`src/rtl/lsu_pkg.sv`:
```
// Shared funct3 codes, FSM state type and size/extension helpers for the
// MEM-stage load/store initiator.
package lsu_pkg;

    localparam logic [2:0] F_LB  = 3'b000;
    localparam logic [2:0] F_LH  = 3'b001;
    localparam logic [2:0] F_LW  = 3'b010;
    localparam logic [2:0] F_LBU = 3'b100;
    localparam logic [2:0] F_LHU = 3'b101;
    localparam logic [2:0] F_SB  = 3'b000;
    localparam logic [2:0] F_SH  = 3'b001;
    localparam logic [2:0] F_SW  = 3'b010;

    typedef enum logic [1:0] {
        IDLE   = 2'd0,
        ACCESS = 2'd1,
        SPLIT  = 2'd2,
        RESP   = 2'd3
    } lsu_state_e;

    function automatic logic [2:0] funct_size(input logic [2:0] funct);
        case (funct[1:0])
            2'b00:   return 3'd1;
            2'b01:   return 3'd2;
            default: return 3'd4;
        endcase
    endfunction

    function automatic logic [31:0] load_extend(input logic [2:0] funct, input logic [31:0] raw);
        case (funct)
            F_LB:    return {{24{raw[7]}}, raw[7:0]};
            F_LH:    return {{16{raw[15]}}, raw[15:0]};
            F_LBU:   return {24'd0, raw[7:0]};
            F_LHU:   return {16'd0, raw[15:0]};
            default: return raw;
        endcase
    endfunction

endpackage

```
`src/rtl/lsu_mem_initiator_req_check.sv`:
```
// Combinational request legality / range / alignment checker.
// LSU_MISALIGN_SPLIT_EN turns legal misaligned accesses into byte splits.
module lsu_req_check
    import lsu_pkg::*;
#(
    parameter int DMEM_DEPTH = 8192
) (
    input  logic        i_we,
    input  logic [31:0] i_addr,
    input  logic [2:0]  i_funct,
    output logic        o_err,
    output logic        o_split,
    output logic [2:0]  o_size
);

    logic        illegal;
    logic        out_of_range;
    logic        misaligned;
    logic [32:0] last_byte;

    always_comb begin
        o_size = funct_size(i_funct);
        if (i_we) begin
            illegal = !(i_funct == F_SB || i_funct == F_SH || i_funct == F_SW);
        end else begin
            illegal = !(i_funct == F_LB || i_funct == F_LH || i_funct == F_LW ||
                        i_funct == F_LBU || i_funct == F_LHU);
        end
        // 33-bit sum so an access near 0xFFFFFFFF cannot wrap back into range
        last_byte    = {1'b0, i_addr} + {30'd0, o_size} - 33'd1;
        out_of_range = last_byte > 33'(DMEM_DEPTH - 1);
        misaligned   = (o_size == 3'd2 && i_addr[0]) ||
                       (o_size == 3'd4 && i_addr[1:0] != 2'b00);
`ifdef LSU_MISALIGN_SPLIT_EN
        o_err   = illegal || out_of_range;
        o_split = misaligned && !o_err;
`else
        o_err   = illegal || out_of_range || misaligned;
        o_split = 1'b0;
`endif
    end

endmodule

```
`src/rtl/lsu_mem_initiator.sv`:
```
// MEM-stage initiator: one load/store at a time, checked, issued on the
// data-memory port, answered with a single-cycle response. Optional byte
// splitting of misaligned accesses under LSU_MISALIGN_SPLIT_EN.
module lsu_mem_initiator
    import lsu_pkg::*;
#(
    parameter int DMEM_ADDR  = 13,
    parameter int DMEM_DEPTH = 8192
) (
    input  logic                 i_clk,
    input  logic                 i_rst,
    input  logic                 i_req_valid,
    output logic                 o_req_ready,
    input  logic                 i_req_we,
    input  logic [31:0]          i_req_addr,
    input  logic [31:0]          i_req_wdata,
    input  logic [2:0]           i_req_funct,
    output logic                 o_rsp_valid,
    output logic [31:0]          o_rsp_rdata,
    output logic                 o_rsp_err,
    output logic [DMEM_ADDR-1:0] po_lsu_addr,
    output logic                 penable_o,
    output logic                 pwrite_o,
    output logic [31:0]          pwdata_o,
    output logic [2:0]           pfunct_code_o,
    input  logic [31:0]          prdata_i
);

    // Request side: valid/ready; a request is taken on a rising edge where
    // i_req_valid and o_req_ready are both high. The response is a one-cycle
    // o_rsp_valid pulse with no backpressure.

    lsu_state_e           state_q, state_d;
    logic                 we_q, we_d;
    logic [DMEM_ADDR-1:0] addr_q, addr_d;
    logic [31:0]          wdata_q, wdata_d;
    logic [2:0]           funct_q, funct_d;
    logic [2:0]           size_q, size_d;
    logic                 err_q, err_d;
    logic [31:0]          rdata_q, rdata_d;
    logic [1:0]           k_q, k_d;
    logic                 pen_q, pen_d;
    logic                 pwr_q, pwr_d;
    logic [DMEM_ADDR-1:0] paddr_q, paddr_d;
    logic [31:0]          pwdata_q, pwdata_d;
    logic [2:0]           pfunct_q, pfunct_d;

    logic                 chk_err;
    logic                 chk_split;
    logic [2:0]           chk_size;
    logic [1:0]           k_next;
    logic [31:0]          asm_w;

    lsu_req_check #(.DMEM_DEPTH(DMEM_DEPTH)) u_check (
        .i_we    (i_req_we),
        .i_addr  (i_req_addr),
        .i_funct (i_req_funct),
        .o_err   (chk_err),
        .o_split (chk_split),
        .o_size  (chk_size)
    );

    always_comb begin
        state_d  = state_q;
        we_d     = we_q;
        addr_d   = addr_q;
        wdata_d  = wdata_q;
        funct_d  = funct_q;
        size_d   = size_q;
        err_d    = err_q;
        rdata_d  = rdata_q;
        k_d      = k_q;
        pen_d    = 1'b0;
        pwr_d    = 1'b0;
        paddr_d  = '0;
        pwdata_d = '0;
        pfunct_d = '0;
        k_next   = k_q + 2'd1;
        asm_w    = rdata_q;
        asm_w[k_q*8 +: 8] = prdata_i[7:0];

        case (state_q)
            IDLE: begin
                if (i_req_valid) begin
                    we_d    = i_req_we;
                    addr_d  = i_req_addr[DMEM_ADDR-1:0];
                    wdata_d = i_req_wdata;
                    funct_d = i_req_funct;
                    size_d  = chk_size;
                    err_d   = chk_err;
                    rdata_d = '0;
                    k_d     = 2'd0;
                    if (chk_err) begin
                        state_d = RESP;
                    end else if (chk_split) begin
                        state_d  = SPLIT;
                        pen_d    = 1'b1;
                        pwr_d    = i_req_we;
                        paddr_d  = i_req_addr[DMEM_ADDR-1:0];
                        pwdata_d = {24'd0, i_req_wdata[7:0]};
                        pfunct_d = i_req_we ? F_SB : F_LBU;
                    end else begin
                        state_d  = ACCESS;
                        pen_d    = 1'b1;
                        pwr_d    = i_req_we;
                        paddr_d  = i_req_addr[DMEM_ADDR-1:0];
                        pwdata_d = i_req_wdata;
                        pfunct_d = i_req_funct;
                    end
                end
            end
            ACCESS: begin
                state_d = RESP;
                if (!we_q) rdata_d = prdata_i;
            end
            SPLIT: begin
                if ({1'b0, k_q} == size_q - 3'd1) begin
                    state_d = RESP;
                    if (!we_q) rdata_d = load_extend(funct_q, asm_w);
                end else begin
                    if (!we_q) rdata_d = asm_w;
                    k_d      = k_next;
                    pen_d    = 1'b1;
                    pwr_d    = we_q;
                    paddr_d  = addr_q + {{(DMEM_ADDR-2){1'b0}}, k_next};
                    pwdata_d = {24'd0, wdata_q[k_next*8 +: 8]};
                    pfunct_d = we_q ? F_SB : F_LBU;
                end
            end
            RESP:    state_d = IDLE;
            default: state_d = IDLE;
        endcase
    end

    always_ff @(posedge i_clk) begin
        if (i_rst) begin
            state_q  <= IDLE;
            we_q     <= 1'b0;
            addr_q   <= '0;
            wdata_q  <= '0;
            funct_q  <= '0;
            size_q   <= '0;
            err_q    <= 1'b0;
            rdata_q  <= '0;
            k_q      <= '0;
            pen_q    <= 1'b0;
            pwr_q    <= 1'b0;
            paddr_q  <= '0;
            pwdata_q <= '0;
            pfunct_q <= '0;
        end else begin
            state_q  <= state_d;
            we_q     <= we_d;
            addr_q   <= addr_d;
            wdata_q  <= wdata_d;
            funct_q  <= funct_d;
            size_q   <= size_d;
            err_q    <= err_d;
            rdata_q  <= rdata_d;
            k_q      <= k_d;
            pen_q    <= pen_d;
            pwr_q    <= pwr_d;
            paddr_q  <= paddr_d;
            pwdata_q <= pwdata_d;
            pfunct_q <= pfunct_d;
        end
    end

    assign o_req_ready   = (state_q == IDLE);
    assign o_rsp_valid   = (state_q == RESP);
    assign o_rsp_err     = (state_q == RESP) && err_q;
    assign o_rsp_rdata   = (state_q == RESP) ? rdata_q : 32'd0;
    assign penable_o     = pen_q;
    assign pwrite_o      = pwr_q;
    assign po_lsu_addr   = paddr_q;
    assign pwdata_o      = pwdata_q;
    assign pfunct_code_o = pfunct_q;

endmodule

```
`config.mk`:
```
export PLATFORM = asap7
export DESIGN_NAME = lsu_mem_initiator
export DESIGN_NICKNAME = d
export VERILOG_FILES = /design/src/rtl/lsu_pkg.sv /design/src/rtl/lsu_mem_initiator_req_check.sv /design/src/rtl/lsu_mem_initiator.sv
export SDC_FILE = /design/constraint.sdc
export NUM_CORES = 1
export LEC_CHECK = 0
export ABC_AREA = 0
export BUFFER_PORTS_ARGS = -buffer_cell BUFx2_ASAP7_75t_R
export CORE_ASPECT_RATIO = 1.1
export CORE_UTILIZATION = 62
export CORNER = TC
export DETAILED_ROUTE_END_ITERATION = 8
export GPL_ROUTABILITY_DRIVEN = 0
export HOLD_SLACK_MARGIN = 15.0
export PLACE_DENSITY = 0.95
export SKIP_LAST_GASP = 1
export SYNTH_ARGS = -nofsm -noshare
export SYNTH_HDL_FRONTEND = slang
export SYNTH_SLANG_ARGS = --single-unit
```
`constraint.sdc`:
```
# times in ps, capacitances in fF
create_clock -name i_clk -period 1002 [get_ports i_clk]
set_input_delay 200.4 -clock i_clk [delete_from_list [all_inputs] [get_ports i_clk]]
set_output_delay 200.4 -clock i_clk [all_outputs]
set_load 1 [all_outputs]
```
Word level (Yosys, flattened, before mapping) --
Cells that the tools add are included.
Word-level totals: bits in writable memories 0, memory bits (read-only) 0, bits in registers 139, memories 0, latch bits 0, output and inout port bits 85
Operators by class: bitwise logic cells 0, order comparisons 1, equal/unequal tests 19, mux-type cells 39, shift-type cells 3, div/mod/pow operators 0, reduce and logical (&&, ||, !) cells 23, add/sub/neg operators 6, multiply operators 0
Operators by type and width (count):
- $mux 32 | 8
- $pmux 32 s4 | 1
- $pmux 32 s3 | 1
- $pmux 32 s2 | 1
- $mux 13 | 3
- $neg 5->34 | 1
- $shift 8x34->32 const A | 1
- $shiftx 8x34->32 | 1
- $add 32x3->33 | 1
- $gt 33x13->1 const B | 1
- $sub 33x1->33 const B | 1
- $bwmux 32 | 1
- $shiftx 32x6->8 | 1
- $pmux 13 s2 | 1
- $eq 3x3->1 const B | 5
- $add 13x2->13 | 1
- $mux 3 | 4
- $pmux 3 s2 | 2
- $mux 2 | 5
- $ne 2x2->1 const B | 5
- $mux 8 | 1
- $pmux 2 s4 | 1
- $logic_or 1x1->1 | 7
- $mux 1 | 7
- 18 further kinds | 30

Logic depth before layout (Yosys ltp) --
Gate-level depths: netlist of run 1.
word-level depth 12, gate-level depth with buffers 11, mapped depth without buffers 9

Cells and area by module --
Synthesis of run 1 repeated with hierarchy kept, for this count alone.
Unflattened totals: cell total of the unflattened synthesis 1079, area, all modules 129.660 sq um
By module, submodules not included:
- lsu_mem_initiator | seq. area each 40.532 sq um, times used 1, area each 97.948 sq um, cells each 780
- lsu_req_check | seq. area each 0.000 sq um, times used 1, area each 31.712 sq um, cells each 299

Worst setup path before layout of run 1 --
Ideal clock, no wire load.
path type input-to-reg, start point in i_req_addr[29], end point reg pwdata_q[27], in the netlist pwdata_o[27], cell stages on the path 11, required time 981.5 ps, data arrival time 564.5 ps, path slack 417.0 ps, cells stage by stage BUFx2 -> OR5x1 -> OA31x2 -> OA211x2 -> AO21x1 -> OR4x1 -> OR5x1 -> OR5x1 -> NOR3x2 -> BUFx6f -> AND4x2
On the way: longest elaborated chain between the ends 8
RTL lines:
- from (decl) | RTL line lsu_mem_initiator.sv:15 | input logic [31:0] i_req_addr,
- $add 32x3->33 | RTL line lsu_mem_initiator_req_check.sv:30 | last_byte = {1'b0, i_addr} + {30'd0, o_size} - 33'd1;
- $sub 33x1->33 | RTL line lsu_mem_initiator_req_check.sv:30
- $gt 33x13->1 | RTL line lsu_mem_initiator_req_check.sv:31 | out_of_range = last_byte > 33'(DMEM_DEPTH - 1);
- $logic_or 1x1->1 (2 in a row) | RTL line lsu_mem_initiator_req_check.sv:38 | o_err = illegal || out_of_range || misaligned;
- $mux 32 | RTL line lsu_mem_initiator.sv:93 | if (chk_err) begin
- $mux 32 | RTL line lsu_mem_initiator.sv:84 | if (i_req_valid) begin
- $pmux 32 s2 | RTL line lsu_mem_initiator.sv:82 | case (state_q)
- to (signal assigned) | RTL line lsu_mem_initiator.sv:164 | pwdata_q <= pwdata_d;
- to (decl) | RTL line lsu_mem_initiator.sv:45 | logic [31:0] pwdata_q, pwdata_d;
Every way passes these cells. A chain may end at the register's enable or synchronous reset.

Worst setup path after layout of run 1 --
start point reg k_q[0], end point reg paddr_q[12], in the netlist po_lsu_addr[12]
On the way: longest elaborated chain between the ends 4, elaborated cells on any way between the ends 5, classes of those cells add/sub (2); eq/ne (1); mux (2)
RTL lines:
- from (decl) | RTL line lsu_mem_initiator.sv:41 | logic [1:0] k_q, k_d;
- from (signal assigned) | RTL line lsu_mem_initiator.sv:160 | k_q <= k_d;
- $add 2x1->2 | RTL line lsu_mem_initiator.sv:78 | k_next = k_q + 2'd1;
- $add 13x2->13 | RTL line lsu_mem_initiator.sv:125 | paddr_d = addr_q + {{(DMEM_ADDR-2){1'b0}}, k_next};
- $mux 13 (*) | RTL line lsu_mem_initiator.sv:117 | if ({1'b0, k_q} == size_q - 3'd1) begin
- $pmux 13 s2 (*) | RTL line lsu_mem_initiator.sv:82
- to (signal assigned) | RTL line lsu_mem_initiator.sv:163 | paddr_q <= paddr_d;
- to (decl) | RTL line lsu_mem_initiator.sv:44 | logic [DMEM_ADDR-1:0] paddr_q, paddr_d;
Mark *: on every way between the ends. The rest lies on a longest branch, timed or not.

==> results of run 1 <==
placed cells by master (no fill, tap or decap), drive strengths merged, types with 2 or more instances in the layout:
cell type	netlist	routed
NOR3	9	9
XOR2	12	12
OR3	10	10
AND4	56	56
OR4	23	23
DFFHQN	138	138
OR2	28	28
OAI22	5	5
AOI211	17	17
AND2	37	37
AO221	13	13
AND5	7	7
AO21	56	56
BUF	92	210
AO22	6	6
AND3	26	26
NAND3	5	5
AOI221	3	3
CKINVDC	0	8
OA22	2	2
OAI21	12	12
OA211	110	110
NAND2	107	107
NOR2	67	67
AOI22	2	2
OA21	35	35
AO32	12	12
OR5	9	9
XNOR2	24	24
INV	112	117
AOI21	15	15
per-stage QoR:
stage / total power [uW] / hold slack (ps)
2_1_floorplan: 426 / 61.1
3_3_place_gp: 448 / 62.9
3_5_place_dp: 452 / 63.7
4_1_cts: 624 / 63.7
5_1_grt: 641 / 64.9
6_report: 625 / 63.9
cells by family (layout without fill, tap and decap cells):
logic type / after synthesis / in the layout / share of synthesized area
xor+xnor: 36 / 36 / 0.0448
compound gates: 292 / 292 / 0.266
buf+inv: 204 / 335 / 0.0934
flops: 138 / 138 / 0.312
simple gates: 384 / 384 / 0.283
worst max-delay path by stage:
stage | endpoint | slack [ps]
3_3_place_gp | pwdata_o[27]$_SDFF_PP0_ | 329
5_1_grt | po_lsu_addr[12]$_SDFF_PP0_ | 380
3_5_place_dp | pwdata_o[11]$_SDFF_PP0_ | 327
4_1_cts | po_lsu_addr[12]$_SDFF_PP0_ | 405
2_1_floorplan | pwdata_o[27]$_SDFF_PP0_ | 417
6_report | po_lsu_addr[12]$_SDFF_PP0_ | 398
power by group through the flow:
stage	clock network (uW)	logic, uW	registers [uW]
global placement	0	203	246
detailed placement	0	205	247
floorplan	0	188	238
finish	176	208	241
global route	181	218	243
CTS	176	207	241
flip-flops by register name, indices dropped and copies added (netlist names):
name	cells
addr_q	13
err_q	1
funct_q	2
k_q	2
penable_o	1
pfunct_code_o	3
po_lsu_addr	13
pwdata_o	32
pwrite_o	1
rdata_q	32
size_q	3
state_q	2
wdata_q	32
we_q	1
final cells by class:
cell class	instances	area (um2)	area share
multi-input combinational	712	76.6	0.524
sequential	138	40.3	0.275
timing repair buffer	191	14.0	0.0956
inverter	112	4.90	0.0335
clock buffer	19	4.01	0.0274
clock inverter	13	3.25	0.0222
tap	110	3.21	0.0219
routing by layer:
metal,GRT usage,routed length [um],share of wire
M5,0.0330,90,0.031
M2,0.298,956,0.33
M3,0.255,1410,0.49
M4,0.0394,413,0.14
M6,0,0,0
M7,0,0,0
==> flow_summary_export.csv, run 1 <==
group,metric,value,unit
final_layout,num_antenna_cells,0,
drt,viasPerCell,7.93,
min_path,min_path_type,"flop to flop",
min_path,hold_depth,1,
drt,wire_per_inst,2.22,um
clocking,cts.clk_slew.worst_paths,17,ps
grt,grt_pass1_wl,4570,um
yosys,synth_top_cells_by_area,"DFFHQNx1 31%, OA211x2 10%, NAND2x1 7.3%",
yosys,syn-num-nets,1157,
critical_path,r2r-start,"k_q[0]$_SDFFE_PP0P_",
final_layout,final_area,146,um2
timing,setup_tns,0,ps
drt,vias,10300,
critical_path,worstSetupEndpointType,"flop",
clocking,cts-root-buf,"BUFx4",
placement,place.port_buffers,187,
critical_path,worstPathCellList,"NOR2x1 > AO221x1 > OR3x1 > OR5x1 > OR3x1 > OR3x1 > XOR2x2 > AND2x2 > AO21x1",
clocking,clockBufferDepth,2,
drt,drc,0,
floorplanning,ios,188,
clocking,insertion_delay,87,ps
clocking,ctsResizeCount,0,
critical_path,cpMostUsedCell,"OR3x1",
power,p_comb_frac,0.333,
grt,grt_max_degree,85,
critical_path,worstReg2RegEnd,"po_lsu_addr[12]$_SDFF_PP0_",
min_path,min_from,"rdata_q[20]$_SDFFE_PP0P_",
yosys,ys_ff_latch,138,
power,ir_drop,1.75,mV
power,power_switching_share,0.346,
power,p_int,409,uW
critical_path,crit_start,"k_q[0]$_SDFFE_PP0P_",
critical_path,arrival,674,ps
power,pwr-share-seq,0.386,
critical_path,cp_slowest_stage_delay,134,ps
grt,track_usage,0.128,
clocking,hold_buffers,0,
yosys,synthTopCellsByCount,"138 x DFFHQNx1, 112 x INVx1, 110 x OA211x2, 107 x NAND2x1, 78 x BUFx2",
drt,drt_iter0_markers,356,
timing,hold_viol,0,
floorplanning,die_w,15.7,um
critical_path,critPathBufInv,0,
floorplanning,dieHeight,17.1,um
floorplanning,core_area,204,um2
critical_path,critical-path-slowest-cell,"DFFHQNx2",
yosys,yosysWarnings,1,
outcome,run_status,"finished clean",
grt,grt_overflow,0,
placement,dpl.cell_count,1263,
placement,hpwl,2040,um
clocking,cts_tree,"built",
final_layout,area_growth,13.4,%
timing,post-route-min-period,604,ps
power,p_leak,0.124,uW
critical_path,path_class,"flop to flop",
placement,post-place-ws,327,ps
timing,finalCritPeriodShare,0.603,
critical_path,path_depth,9,
critical_path,crit_family,"simple AND/OR/NAND/NOR gates",
drt,ant_nets,0,
clocking,postCtsSetupBuffers,0,
timing,fin_skew,8.41,ps
timing,max_freq,1650,MHz
yosys,netlist_area,129,um2
floorplanning,dieArea,270,um2
timing,relSlewSlack,0.126,
floorplanning,std_cell_rows,55,
power,power_frac_clock,0.281,
yosys,yosys.area.top_type,"DFFHQNx1",
yosys,synthDistinctLibCells,39,
critical_path,cp.required,1072,ps
grt,grt_pass1_vias,9388,
placement,place_area,139,um2
drt,first_pass_iters,4,
yosys,yosysSeqAreaShare,0.312,
critical_path,path_max_fanout,43,
yosys,synth-async-reset-ratio,0,
timing,rsz0062_at_grt,"no",
yosys,syn_inst,1054,
final_layout,finish.utilization,0.718,
yosys,synth_flop_cell,"DFFHQNx1",
final_layout,nFillCells,958,
critical_path,r2r_setup_slack,398,ps
drt,routed_wl,2870,um
final_layout,drive_gt1_frac,0.414,
clocking,clock_sinks,138,
run,drv_cap,0,
yosys,synth.avg_cell_area,0.122,um2
critical_path,cp-start-kind,"flop",
final_layout,final_net_count,1275,
floorplanning,initial_utilization,0.633,
yosys,synth.most_common_cell,"DFFHQNx1",
yosys,yosysTopAreaCellShare,0.312,
clocking,cts_inserted_buffers,17,
clocking,h-tree-depth,4,
critical_path,r2r_cells,9,
power,powerDensity,4270,nW/um2
final_layout,fin_cells,1295,
power,power_switching,216,uW
min_path,holdPathEnd,"rdata_q[20]$_SDFFE_PP0P_",
timing,maxSlewViolCount,0,
timing,setup_violations,0,
timing,worst_pin_slew,280,ps
timing,setup_ws,398,ps
No activity file was read; power rests on OpenSTA's default activity.
==> inputs of run 2 (changes only) <==
--- a/config.mk
+++ b/config.mk
@@ -5,15 +5,15 @@
 export SDC_FILE = /design/constraint.sdc
 export NUM_CORES = 1
 export LEC_CHECK = 0
-export ABC_AREA = 0
+export ABC_AREA = 1
 export BUFFER_PORTS_ARGS = -buffer_cell BUFx2_ASAP7_75t_R
 export CORE_ASPECT_RATIO = 1.1
-export CORE_UTILIZATION = 62
+export CORE_UTILIZATION = 52
 export CORNER = TC
 export DETAILED_ROUTE_END_ITERATION = 8
 export GPL_ROUTABILITY_DRIVEN = 0
 export HOLD_SLACK_MARGIN = 15.0
-export PLACE_DENSITY = 0.95
+export PLACE_DENSITY = 0.89
 export SKIP_LAST_GASP = 1
 export SYNTH_ARGS = -nofsm -noshare
 export SYNTH_HDL_FRONTEND = slang
==> constraint.sdc (replaced) <==
# times in ps, capacitances in fF
create_clock -name i_clk -period 555 [get_ports i_clk]
set_input_delay 111 -clock i_clk [delete_from_list [all_inputs] [get_ports i_clk]]
set_output_delay 111 -clock i_clk [all_outputs]
set_load 1 [all_outputs]
==> flow_summary_export.csv, run 2 <==
group,metric,value,unit
critical_path,r2r-start,"k_q[1]$_SDFFE_PP0P_",
grt,grt_max_degree,74,
clocking,clockBufferDepth,2,
drt,wl_m2,1040,um
timing,maxSlewViolCount,0,
critical_path,worstReg2RegEnd,"po_lsu_addr[11]$_SDFF_PP0_",
floorplanning,core_area,267,um2
yosys,syn_inst,1154,
floorplanning,initial_utilization,0.530,
critical_path,r2r_cells,16,
yosys,netlist_area,142,um2
yosys,syn-num-nets,1257,
drt,first_pass_iters,4,
drt,wl_m4,341,um
clocking,hold_buffers,0,
yosys,synth_top_cells_by_area,"DFFHQNx1 28%, AOI21x1 8.1%, AO21x1 6.9%",
outcome,run_status,"finished clean",
floorplanning,ios,188,
critical_path,path_depth,16,
min_path,hold_depth,2,
yosys,synthDistinctLibCells,42,
critical_path,crit_start,"k_q[1]$_SDFFE_PP0P_",
critical_path,arrival,563,ps
yosys,synth.avg_cell_area,0.123,um2
grt,grt_overflow,0,
timing,worst_pin_slew,236,ps
critical_path,path_class,"flop to flop",
clocking,cts_inserted_buffers,17,
critical_path,worstPathCellList,"INVx4 > NOR2x2 > NOR2x2 > MAJx2 > NOR2x1 > NAND2x1 > NOR2x1 > NAND2x1 > NOR2x1 > NAND2x1 > NOR2x1 > NAND2x1 > INVx2 > AND3x1 > OR3x1 > AOI21x1",
floorplanning,std_cell_rows,63,
final_layout,drive_gt1_frac,0.327,
critical_path,critical-path-slowest-cell,"DFFHQNx1",
grt,grt_pass1_wl,4800,um
timing,post-route-min-period,501,ps
yosys,ys_ff_latch,138,
final_layout,num_antenna_cells,0,
drt,vias,10300,
placement,hpwl,2400,um
clocking,clock_sinks,138,
min_path,min_from,"i_req_wdata[7]",
run,drv_cap,0,
drt,routed_wl,3050,um
yosys,synth_flop_cell,"DFFHQNx1",
critical_path,cp.required,617,ps
yosys,synth-async-reset-ratio,0,
power,p_leak,0.132,uW
floorplanning,dieHeight,19.3,um
timing,max_freq,2000,MHz
floorplanning,dieArea,343,um2
yosys,yosys.area.top_type,"DFFHQNx1",
critical_path,crit_family,"simple AND/OR/NAND/NOR gates",
final_layout,final_common_cell,"BUFx2",
min_path,holdPathEnd,"wdata_q[7]$_SDFFE_PP0P_",
power,powerDensity,6020,nW/um2
clocking,cts_tree,"built",
timing,setup_tns,0,ps
final_layout,nFillCells,1296,
drt,drt_iter0_markers,159,
timing,rsz0062_at_grt,"no",
grt,grt_pass1_vias,9660,
critical_path,cp_slowest_stage_delay,82,ps
drt,ant_nets,0,
placement,place.port_buffers,187,
clocking,ctsResizeCount,0,
power,ir_drop,2.89,mV
clocking,insertion_delay,86,ps
critical_path,worstSetupEndpointType,"flop",
timing,finalCritPeriodShare,0.903,
clocking,cts.clk_slew.worst_paths,16,ps
yosys,yosysTopAreaCellShare,0.284,
critical_path,cp-start-kind,"flop",
drt,drc,0,
drt,viasPerCell,7.16,
final_layout,area_growth,13.5,%
critical_path,critPathBufInv,2,
critical_path,path_max_fanout,18,
timing,hold_viol,0,
drt,wl_m3,1560,um
clocking,cts-root-buf,"BUFx4",
min_path,min_path_type,"input pin to flop",
critical_path,r2r_setup_slack,54,ps
final_layout,final_net_count,1408,
floorplanning,die_w,17.7,um
timing,relSlewSlack,0.263,
power,finalPower,969,uW
drt,wire_per_inst,2.11,um
grt,track_usage,0.108,
yosys,synthTopCellsByCount,"167 x INVx1, 138 x DFFHQNx1, 112 x AO21x1, 110 x NOR2x1, 98 x AOI21x1",
yosys,yosysWarnings,1,
yosys,yosysSeqAreaShare,0.284,
yosys,synth.most_common_cell,"INVx1",
timing,fin_skew,5.64,ps
timing,setup_violations,0,
final_layout,final_cell_mix,"188 x BUFx2, 167 x INVx1, 138 x DFFHQNx1",
clocking,postCtsSetupBuffers,0,
clocking,h-tree-depth,4,
-- run 2: cell count changes after synthesis, moves of 43 or more --
cell / previous run / this run
AOI21x1: 15 / 98
AND4x1: 45 / 0
AO21x1: 56 / 112
INVx1: 112 / 167
NOR2x1: 67 / 110
OA211x2: 110 / 12
-- run 2: through the flow --
step / instances / hold WS, ps / util / area, um2 / setup slack, ps
final: 1444 / 53.6 / 0.602 / 161 / 54.1
after global routing: 1444 / 49.2 / 0.602 / 161 / 35.3
after CTS: 1444 / 51.6 / 0.602 / 161 / 63.2
after detailed placement: 1412 / 58.5 / 0.577 / 154 / 47.8
after global placement: 1412 / 57.4 / 0.577 / 154 / 54.5
after floorplan: 1154 / 56.0 / - / 142 / 90.5
-- run 2: how the worst max path moves through the flow --
stage	to
2_1_floorplan	pwdata_o[26]$_SDFF_PP0_
3_3_place_gp	pwdata_o[0]$_SDFF_PP0_
3_5_place_dp	pwdata_o[2]$_SDFF_PP0_
4_1_cts	po_lsu_addr[11]$_SDFF_PP0_
5_1_grt	po_lsu_addr[11]$_SDFF_PP0_
6_report	po_lsu_addr[11]$_SDFF_PP0_
-- run 2: per-layer routing --
metal | vias up | part of all wire | global-route usage
M1 | 4067 | - | -
M6 | 0 | 0 | 0
M2 | 5487 | 0.34 | 0.235
M5 | 0 | 0.035 | 0.0307
M7 | - | 0 | 0
M3 | 662 | 0.51 | 0.229
M4 | 118 | 0.11 | 0.0287
-- run 2: logic make-up (layout without fill, tap and decap cells) --
logic type	Yosys count	in the layout	synth area share
flip-flops	138	138	0.284
buffers and inverters	243	407	0.0991
adder cells (fa/ha/maj)	1	1	0.000925
XOR/XNOR	48	48	0.0552
AO/OA/AOI/OAI	381	381	0.299
AND/OR/NAND/NOR	343	343	0.262
-- run 2: area by class of cell --
type	instances	area, um2	area share
Multi-Input combinational cell	773	87.5	0.544
Sequential cell	138	40.2	0.250
Timing Repair Buffer	203	15.3	0.0948
Inverter	172	7.68	0.0477
Clock buffer	25	5.48	0.0341
Tap cell	126	3.67	0.0228
Clock inverter	7	1.11	0.00688
-- run 2: where the power goes --
group	leakage (uW)	switching (uW)	internal, uW	total [uW]
Sequential	0.0307	20.4	332	352
Clock	0.00915	128	214	342
Combinational	0.0925	164	110	275
Total	0.132	312	657	969
==> inputs of run 3 (changes only) <==
--- a/config.mk
+++ b/config.mk
@@ -8,12 +8,12 @@
 export ABC_AREA = 1
 export BUFFER_PORTS_ARGS = -buffer_cell BUFx2_ASAP7_75t_R
 export CORE_ASPECT_RATIO = 1.1
-export CORE_UTILIZATION = 52
+export CORE_UTILIZATION = 62
 export CORNER = TC
 export DETAILED_ROUTE_END_ITERATION = 8
 export GPL_ROUTABILITY_DRIVEN = 0
 export HOLD_SLACK_MARGIN = 15.0
-export PLACE_DENSITY = 0.89
+export PLACE_DENSITY = 0.95
 export SKIP_LAST_GASP = 1
 export SYNTH_ARGS = -nofsm -noshare
 export SYNTH_HDL_FRONTEND = slang
==> constraint.sdc (replaced) <==
# times in ps, capacitances in fF
create_clock -name i_clk -period 630 [get_ports i_clk]
set_input_delay 126 -clock i_clk [delete_from_list [all_inputs] [get_ports i_clk]]
set_output_delay 126 -clock i_clk [all_outputs]
set_load 1 [all_outputs]
==> flow_summary_export.csv, run 3 (synthesized netlist as in run 2, its figures left out) <==
group,metric,value,unit
timing,finalCritPeriodShare,0.799,
timing,setup_tns,0,ps
critical_path,r2r-start,"k_q[1]$_SDFFE_PP0P_",
drt,drc,0,
clocking,cts_inserted_buffers,17,
final_layout,area_growth,12.8,%
critical_path,cp-start-kind,"flop",
final_layout,seqCellArea,40.2,um2
drt,wl_m4,379,um
timing,fin_skew,6.51,ps
clocking,clock_sinks,138,
timing,setup_ws,127,ps
critical_path,worstReg2RegEnd,"po_lsu_addr[11]$_SDFF_PP0_",
grt,grt_pass1_vias,9904,
drt,ant_nets,0,
critical_path,r2r_cells,16,
clocking,insertion_delay,85,ps
grt,grt_overflow,0,
min_path,min_from,"addr_q[4]$_SDFFE_PP0P_",
timing,rsz0062_at_grt,"no",
clocking,postCtsSetupBuffers,0,
final_layout,num_antenna_cells,0,
clocking,cts_tree,"built",
clocking,h-tree-depth,4,
power,p_leak,0.130,uW
drt,viasPerCell,7.33,
critical_path,cp.required,695,ps
final_layout,nFillCells,1016,
timing,relSlewSlack,0.268,
grt,track_usage,0.125,
timing,max_freq,1990,MHz
timing,post-route-min-period,503,ps
drt,vias,10500,
run,drv_cap,0,
critical_path,worstSetupEndpointType,"flop",
min_path,min_path_type,"flop to flop",
drt,drt_iter0_markers,228,
clocking,clockBufferDepth,2,
floorplanning,dieArea,293,um2
final_layout,drive_gt1_frac,0.324,
critical_path,r2r_setup_slack,127,ps
placement,post-place-ws,92.5,ps
floorplanning,dieHeight,17.9,um
outcome,run_status,"finished clean",
power,powerDensity,5110,nW/um2
clocking,hold_buffers,0,
min_path,holdPathEnd,"addr_q[4]$_SDFFE_PP0P_",
floorplanning,core_area,225,um2
final_layout,final_common_cell,"BUFx2",
drt,wl_m2,964,um
floorplanning,die_w,16.4,um
floorplanning,std_cell_rows,58,
critical_path,path_max_fanout,18,
grt,grt_pass1_wl,4800,um
power,ir_drop,2.41,mV
drt,routed_wl,3020,um
critical_path,crit_start,"k_q[1]$_SDFFE_PP0P_",
placement,hpwl,2350,um
timing,hold_viol,0,
floorplanning,ios,188,
final_layout,final_cell_mix,"187 x BUFx2, 167 x INVx1, 138 x DFFHQNx1",
drt,wl_m3,1540,um
clocking,cts.clk_slew.worst_paths,17,ps
final_layout,final_net_count,1402,
floorplanning,initial_utilization,0.630,
final_layout,multiInputGateArea,87.5,um2
clocking,cts-root-buf,"BUFx4",
drt,wire_per_inst,2.11,um
clocking,ctsResizeCount,0,
timing,worst_pin_slew,234,ps
critical_path,arrival,568,ps
placement,place.port_buffers,187,
drt,first_pass_iters,4,
grt,grt_max_degree,74,
timing,setup_violations,0,
timing,maxSlewViolCount,0,
min_path,hold_depth,1,
critical_path,path_class,"flop to flop",
run 3: changes by cell type in the layout (fill, tap and decap cells not counted):
cell          delta
BUFx6f           -1
BUFx3            -5
INVx6            +1
BUFx10           -2
CKINVDCx8        +2
CKINVDCx5p33     -1
INVx5            -1
BUFx4f           -1
INVx8            +3
CKINVDCx6p67     +3
BUFx24           -3
BUFx2            -1
run 3: area by class of cell:
class | count | share of cell area
clock inverters | 14 | 0.0183
well taps | 116 | 0.0211
inverters | 172 | 0.0480
clock buffers | 18 | 0.0223
multi-input cells | 773 | 0.547
repair buffers | 197 | 0.0918
flip-flops and latches | 138 | 0.252
run 3: worst max path at each step:
| stage | end | cells past startpoint |
|---|---|---|
| final | po_lsu_addr[11]$_SDFF_PP0_ | 16 |
| after global routing | po_lsu_addr[11]$_SDFF_PP0_ | 16 |
| after CTS | po_lsu_addr[11]$_SDFF_PP0_ | 16 |
| after detailed placement | pwdata_o[27]$_SDFF_PP0_ | 16 |
| after global placement | pwdata_o[31]$_SDFF_PP0_ | 16 |
| after floorplan | pwdata_o[26]$_SDFF_PP0_ | 15 |
run 3: per-stage QoR:
stage / total power [uW] / util / cells / hold WS, ps / cell area [um2]
2_1_floorplan: 525 / - / 1154 / 56.0 / 142
3_3_place_gp: 554 / 0.682 / 1396 / 57.2 / 153
3_5_place_dp: 558 / 0.682 / 1396 / 58.4 / 153
4_1_cts: 816 / 0.711 / 1428 / 58.8 / 160
5_1_grt: 837 / 0.711 / 1428 / 61.6 / 160
6_report: 818 / 0.711 / 1428 / 59.7 / 160
run 3: power breakdown:
group	switching [uW]	internal, uW
clock	131	135
sequential	17.4	292
combinational	146	96.8
run 3: worst max-delay path, cell delays in order (launching register included):
cell      delay [ps]
DFFHQNx1          82
INVx4             38
NOR2x2            31
NOR2x2            20
MAJx2             30
NOR2x1            18
NAND2x1           26
NOR2x1            22
NAND2x1           27
NOR2x1            27
NAND2x1           26
NOR2x1            25
NAND2x1           26
INVx2             13
AND3x1            23
OR3x1             33
AOI21x1           13
run 3: metal layers:
metal,track usage,vias to the layer above,part of all wire
M7,0,-,0
M6,0,0,0
M5,0.0398,0,0.042
M4,0.0329,126,0.13
M3,0.261,772,0.51
M2,0.274,5523,0.32
M1,-,4051,-
